--- config.mk ---
export PLATFORM = ihp-sg13g2
export DESIGN_NAME = fetch_controller
export DESIGN_NICKNAME = d
export VERILOG_FILES = /design/src/rtl/fetch_pkg.sv /design/src/rtl/fetch_queue.sv /design/src/rtl/fetch_controller.sv
export SDC_FILE = /design/constraint.sdc
export NUM_CORES = 2
export LEC_CHECK = 0
export ABC_AREA = 1
export BUFFER_PORTS_ARGS = -buffer_cell sg13g2_buf_2
export CORE_UTILIZATION = 48
export CTS_CLUSTER_DIAMETER = 40
export DETAILED_ROUTE_END_ITERATION = 12
export MAX_ROUTING_LAYER = Metal4
export PLACE_DENSITY = 0.74
export REMOVE_ABC_BUFFERS = 1
export SYNTH_ARGS = -nofsm -noshare
export SYNTH_HDL_FRONTEND = slang
export SYNTH_SLANG_ARGS = --single-unit
--- constraint.sdc ---
create_clock -name clk -period 3.1 [get_ports clk]
set_clock_uncertainty 0.05 [all_clocks]
set_input_delay 0.62 -clock clk [delete_from_list [all_inputs] [get_ports clk]]
set_output_delay 0.62 -clock clk [all_outputs]
set_load 0.005 [all_outputs]
--- src/rtl/fetch_pkg.sv ---
// Shared types and constants for the instruction fetch front end.
package fetch_pkg;

  localparam int          FETCH_ADDR_W      = 32;
  localparam int          FETCH_DATA_W      = 32;
  localparam int          FQ_DEPTH_DEFAULT  = 8;
  localparam logic [31:0] RESET_PC_DEFAULT  = 32'h0000_0000;

  function automatic int fq_ptr_w(input int depth);
    return $clog2(depth);
  endfunction

  localparam int FQ_PTR_W = fq_ptr_w(FQ_DEPTH_DEFAULT);

  typedef enum logic {
    ST_RUN  = 1'b0,
    ST_HALT = 1'b1
  } fetch_state_e;

  typedef struct packed {
    logic [FETCH_DATA_W-1:0] instr;
    logic [FETCH_ADDR_W-1:0] addr;
    logic                    pred_taken;
  } fetch_entry_t;

endpackage

--- src/rtl/fetch_queue.sv ---
// Two-in / two-out circular buffer holding fetched instructions for decode.
module fetch_queue
  import fetch_pkg::*;
#(
  parameter int  FQ_DEPTH = FQ_DEPTH_DEFAULT,
  parameter type entry_t  = fetch_entry_t
) (
  input  logic                        clk,
  input  logic                        rst,
  input  logic                        flush,
  input  logic [1:0]                  push_cnt,
  input  entry_t                      push_entry_0,
  input  entry_t                      push_entry_1,
  input  logic [1:0]                  pop_cnt,
  output logic [fq_ptr_w(FQ_DEPTH):0] count,
  output entry_t                      head_entry_0,
  output entry_t                      head_entry_1
);

  localparam int PTR_W = fq_ptr_w(FQ_DEPTH);
  localparam int CNT_W = PTR_W + 1;

  entry_t           mem_q [FQ_DEPTH];
  entry_t           mem_d [FQ_DEPTH];
  logic [PTR_W-1:0] head_q, head_d, head_p1;
  logic [PTR_W-1:0] tail_q, tail_d, tail_p1;
  logic [CNT_W-1:0] count_q, count_d;

  assign head_p1 = head_q + PTR_W'(1);
  assign tail_p1 = tail_q + PTR_W'(1);

  always_comb begin
    mem_d   = mem_q;
    head_d  = head_q;
    tail_d  = tail_q;
    count_d = count_q;
    if (flush) begin
      head_d  = '0;
      tail_d  = '0;
      count_d = '0;
    end else begin
      if (push_cnt != 2'd0) mem_d[tail_q]  = push_entry_0;
      if (push_cnt == 2'd2) mem_d[tail_p1] = push_entry_1;
      tail_d  = tail_q + PTR_W'(push_cnt);
      head_d  = head_q + PTR_W'(pop_cnt);
      count_d = count_q + CNT_W'(push_cnt) - CNT_W'(pop_cnt);
    end
  end

  always_ff @(posedge clk) begin
    if (rst) begin
      head_q  <= '0;
      tail_q  <= '0;
      count_q <= '0;
    end else begin
      head_q  <= head_d;
      tail_q  <= tail_d;
      count_q <= count_d;
    end
  end

  // Payload storage needs no reset; validity comes from count alone.
  always_ff @(posedge clk) begin
    mem_q <= mem_d;
  end

  assign count        = count_q;
  assign head_entry_0 = mem_q[head_q];
  assign head_entry_1 = mem_q[head_p1];

endmodule

--- src/rtl/fetch_controller.sv ---
// Instruction fetch initiator: PC, two-wide request, push control and fetch queue.
//   state   | meaning
//   ST_RUN  | issuing requests, pushing returned pairs when the queue has room
//   ST_HALT | ran off the end of memory; waits for a redirect
module fetch_controller
  import fetch_pkg::*;
#(
  parameter int                    ADDR_WIDTH = FETCH_ADDR_W,
  parameter int                    DATA_WIDTH = FETCH_DATA_W,
  parameter int                    FQ_DEPTH   = FQ_DEPTH_DEFAULT,
  parameter logic [ADDR_WIDTH-1:0] RESET_PC   = ADDR_WIDTH'(RESET_PC_DEFAULT)
) (
  input  logic                  clk,
  input  logic                  rst,
  output logic [ADDR_WIDTH-1:0] bp_pc,
  input  logic                  bp_taken,
  input  logic [ADDR_WIDTH-1:0] bp_target,
  output logic [ADDR_WIDTH-1:0] mem_addr,
  output logic                  mem_predict_taken,
  output logic [ADDR_WIDTH-1:0] mem_predict_target,
  input  logic [DATA_WIDTH-1:0] mem_instr_0,
  input  logic [DATA_WIDTH-1:0] mem_instr_1,
  input  logic [1:0]            mem_valid,
  input  logic                  redirect_valid,
  input  logic [ADDR_WIDTH-1:0] redirect_pc,
  output logic [1:0]            fq_valid,
  output logic [DATA_WIDTH-1:0] fq_instr_0,
  output logic [DATA_WIDTH-1:0] fq_instr_1,
  output logic [ADDR_WIDTH-1:0] fq_addr_0,
  output logic [ADDR_WIDTH-1:0] fq_addr_1,
  output logic                  fq_pred_taken_0,
  output logic                  fq_pred_taken_1,
  input  logic [1:0]            fq_pop,
  output logic                  halted
);

  localparam int CNT_W = fq_ptr_w(FQ_DEPTH) + 1;

  typedef struct packed {
    logic [DATA_WIDTH-1:0] instr;
    logic [ADDR_WIDTH-1:0] addr;
    logic                  pred_taken;
  } entry_t;

  fetch_state_e          state_q, state_d;
  logic [ADDR_WIDTH-1:0] pc_q, pc_d;
  logic [CNT_W-1:0]      count;
  logic                  can_push;
  logic                  flush;
  logic [1:0]            push_cnt;
  logic [1:0]            pop_cnt;
  entry_t                push_entry_0, push_entry_1;
  entry_t                head_entry_0, head_entry_1;
  logic                  unused_redirect_lsb;

  assign unused_redirect_lsb = ^redirect_pc[1:0];

  assign bp_pc              = pc_q;
  assign mem_addr           = pc_q;
  assign mem_predict_taken  = bp_taken;
  assign mem_predict_target = bp_taken ? bp_target : pc_q + ADDR_WIDTH'(4);

  // Room for a full pair is judged on occupancy before this cycle's pops.
  assign can_push = (state_q == ST_RUN) && !redirect_valid
                    && (count <= CNT_W'(FQ_DEPTH - 2));

  assign push_entry_0 = '{instr: mem_instr_0, addr: pc_q, pred_taken: bp_taken};
  assign push_entry_1 = '{instr: mem_instr_1, addr: mem_predict_target, pred_taken: 1'b0};

  always_comb begin
    state_d  = state_q;
    pc_d     = pc_q;
    push_cnt = 2'd0;
    flush    = 1'b0;
    if (redirect_valid) begin
      flush   = 1'b1;
      state_d = ST_RUN;
      pc_d    = {redirect_pc[ADDR_WIDTH-1:2], 2'b00};
    end else if (can_push) begin
      if (!mem_valid[0]) begin
        state_d = ST_HALT;
      end else if (mem_valid[1]) begin
        push_cnt = 2'd2;
        pc_d     = mem_predict_target + ADDR_WIDTH'(4);
      end else begin
        push_cnt = 2'd1;
        pc_d     = mem_predict_target;
      end
    end
  end

  always_ff @(posedge clk) begin
    if (rst) begin
      state_q <= ST_RUN;
      pc_q    <= RESET_PC;
    end else begin
      state_q <= state_d;
      pc_q    <= pc_d;
    end
  end

  assign fq_valid = {count >= CNT_W'(2), count >= CNT_W'(1)};

  always_comb begin
    pop_cnt = 2'd0;
    if (fq_pop == 2'b11 && fq_valid[1])  pop_cnt = 2'd2;
    else if (fq_pop[0] && fq_valid[0])   pop_cnt = 2'd1;
  end

  always_ff @(posedge clk) begin
    if (!rst) begin
      assert (fq_pop != 2'b10);
      assert (!(fq_pop[0] && !fq_valid[0]) && !(fq_pop[1] && !fq_valid[1]));
    end
  end

  fetch_queue #(
    .FQ_DEPTH (FQ_DEPTH),
    .entry_t  (entry_t)
  ) u_fetch_queue (
    .clk          (clk),
    .rst          (rst),
    .flush        (flush),
    .push_cnt     (push_cnt),
    .push_entry_0 (push_entry_0),
    .push_entry_1 (push_entry_1),
    .pop_cnt      (pop_cnt),
    .count        (count),
    .head_entry_0 (head_entry_0),
    .head_entry_1 (head_entry_1)
  );

  assign fq_instr_0      = head_entry_0.instr;
  assign fq_instr_1      = head_entry_1.instr;
  assign fq_addr_0       = head_entry_0.addr;
  assign fq_addr_1       = head_entry_1.addr;
  assign fq_pred_taken_0 = head_entry_0.pred_taken;
  assign fq_pred_taken_1 = head_entry_1.pred_taken;

  assign halted = (state_q == ST_HALT);

endmodule

==> results.toml <==
[global_route]
grt_usage = 0.222
grt_antenna_before_repair = 0
grt_first_pass_wirelength_um = 286000
grt_pass1_vias = 36500
grt_start_max_net_pins = 17
grt-ovfl-total = 0

[cts]
clk_path_buf_depth = 4
htree_num_levels = 5
cts.clk_slew.worst_paths_ns = 0.02
cts-root-buf = "buf_16"
cts.sinks = 563
hold_buffers = 0
cts_made_buffers = 174
cts_tree = "done"
clock_latency_ns = 0.39

[die]
dieArea_um2 = 153000
io_pins = 366
rows = 93
die_w_um = 391
start_util = 0.487
n_tap_cell = 0
die_y_um = 391
core_area_um2 = 125000

[power_and_ir_drop]
switchingPower_uw = 5110
intPower_uw = 20400
clkPwrFrac = 0.487
comb_power_share = 0.088
p_leak_uw = 3.43
pwr-share-seq = 0.425
ir_worst_vdd_mv = 10.9
power_density_nw_per_um2 = 323
power.share.switching = 0.200

[routing]
num_vias = 37700
wl_um = 195000
ant_nets = 0
wl_per_cell_um = 33.4
first_iter_violations = 3627
first_pass_iters = 6
drc = 0
viasPerCell = 6.45

[worst_setup_path]
critPathMaxFanout = 4
critPathLaunchType = "flip-flop"
critPathArrivalTime_ns = 2.53
worst_setup_path_end_kind = "output pin"
critical_path_class = "flip-flop to output pin"
cp.required_ns = 2.43

[sta]
rsz0062_at_grt = "true"
drv_fanout = 1
worst_slack_ns = -0.0978
drv_slew = 0
finalSetupViolations = 11
min_period_ns = 3.20
final_hold_viol_count = 0
relSlewSlack = 0.789
fmax_mhz = 313
post-route-period-util = 1.03
worst_pin_slew_ns = 0.528

[synthesis]
syn_inst = 4503
ys_ff_latch = 563
synth_cell_types = 33
netlist_area_um2 = 61000
ys.warnings.count = 1
synth_area_per_cell_um2 = 13.5
seq_area_frac_synth = 0.452

[flow_run]
max_cap_violations = 0

[placement]
gp_congestion = 0.757
portBuffers = 363
dpl.hpwl_um = 150000
dpl_cell_area_um2 = 69400

[cells_and_area]
nets = 5890
fin_area_um2 = 79000
final_core_util = 0.631
drive_above_1_share = 0.131
n_antenna_cell = 0
area_growth_pct = 29.5

[status]
violations = "max-fanout violations, negative setup slack"
outcome = "complete, but fails checks"

[hold_path]
hold_path_class = "flip-flop to flip-flop"
## Yosys cell counts
master,n,area [um2]
or2_1,1,9.07
a22oi_1,462,5010
and3_1,35,445
nand2_1,797,5780
nor2_2,7,76.2
nor3_1,18,163
nand2b_2,1,14.5
xor2_1,2,29.0
nand4_1,11,120
nor4_1,23,250
inv_1,449,2440
tiehi,1,7.26
buf_8,8,189
buf_2,9,81.6
inv_2,3,21.8
nor3_2,7,114
buf_16,1,45.4
a221oi_1,165,2400
xnor2_1,4,58.1
and2_1,32,290
nor2b_1,32,290
buf_4,4,58.1
inv_4,1,10.9
nand2_2,10,109
buf_1,498,3610
nor2_1,368,2670
dfrbpq_1,563,27600
nand2b_1,15,136
nand3_1,267,2420
a21o_1,22,279
o21ai_1,341,3090
a21oi_1,344,3120
a21oi_2,2,29.0
## worst max-delay path, cell delays in order, from the launching register on
cell,delay [ns]
dfrbpq_2,0.18
nand2_2,0.06
nor3_2,0.09
nand4_1,0.17
nor3_2,0.11
nand4_1,0.16
nor3_2,0.11
nand4_1,0.12
buf_2,0.15
nor3_2,0.11
nand4_1,0.15
nor3_2,0.11
nand3_1,0.13
nor2_2,0.09
nand2_1,0.07
nand2_1,0.05
nand2_2,0.05
nand2_2,0.03
nand2_2,0.07
buf_2,0.09
## worst paths after layout
path,from,end,slack (ns),cells after the start
max,bp_pc[3],mem_predict_target[31],-0.1,19
min,u_fetch_queue.mem_q[102],u_fetch_queue.mem_q[102],0.26,2
max reg2reg,bp_pc[3],bp_pc[30],-0.05,24
min reg2reg,u_fetch_queue.mem_q[102],u_fetch_queue.mem_q[102],0.26,2
## what timing repair did
| item | in CTS | in global routing |
|---|---|---|
| endpoints found under the setup margin | 71 | 90 |
| hold endpoints to repair | 0 | 0 |
| gates resized for setup | 35 | 38 |
| setup buffers | 22 | 15 |
| pin swaps | 6 | 6 |
## cells in the final DEF, fill, tap and decap left out, types with 33 or more instances in the layout
master and instances:
and3_1 35, dfrbpq_1 561, nand2_1 781, buf_2 432, inv_1 468, buf_16 182
a22oi_1 462, buf_1 573, nand3_1 267, inv_2 34, a21oi_1 339, tiehi 563
buf_8 33, o21ai_1 341, nor2_1 361, a221oi_1 165
## layout make-up
type	count	area [um2]
tie	563	4090
sequential	563	27600
fill	6476	46200
multi-input combinational	2966	27100
inverter	453	2490
timing repair buffer	1033	8620
clock buffer	200	8680
clock inverter	61	430
## routing by layer
layer / global-route usage / part of all wire / routed length (um)
Metal3: 0.268 / 0.46 / 90500
Metal5: - / 0 / 0
Metal4: 0.00990 / 0.085 / 16700
Metal2: 0.375 / 0.45 / 88000
## state kept, by name, summed over array words and instances (netlist names)
signal                cells
u_fetch_queue.count       4
bp_pc                    32
u_fetch_queue.head_q      3
u_fetch_queue.mem_q     520
halted                    1
u_fetch_queue.tail_q      3
## stage by stage
stage	setup slack (ns)	hold WS [ns]	setup TNS (ns)	std cells	power, uW
after detailed placement	-0.310	0.253	-1.47	5546	13000
after CTS	-0.183	0.260	-0.610	5827	25400
final	-0.0978	0.261	-0.387	5839	25500
after global placement	-0.278	0.247	-1.25	5546	13000
after global routing	-0.366	0.279	-4.43	5839	26100
after floorplan	-4.21	0.230	-817.81	4545	11900
## power by group through the flow
stage	Sequential [uW]	Clock (uW)	Combinational [uW]
6_report	10800	12400	2230
5_1_grt	10900	12700	2450
4_1_cts	10800	12400	2190
3_5_place_dp	10900	0	2160
3_3_place_gp	10900	0	2110
2_1_floorplan	10700	0	1190
## cell families (layout without fill, tap and decap cells)
family,after synthesis,after routing,synth area share
DFF,563,563,0.452
AOI/OAI and AO/OA,1336,1336,0.228
other,1,563,0.000119
buffers and inverters,973,1747,0.106
xor gates and xnor gates,6,6,0.00143
and+or+nand+nor,1624,1624,0.212
Note: power is estimated with default switching activity, not from simulation.
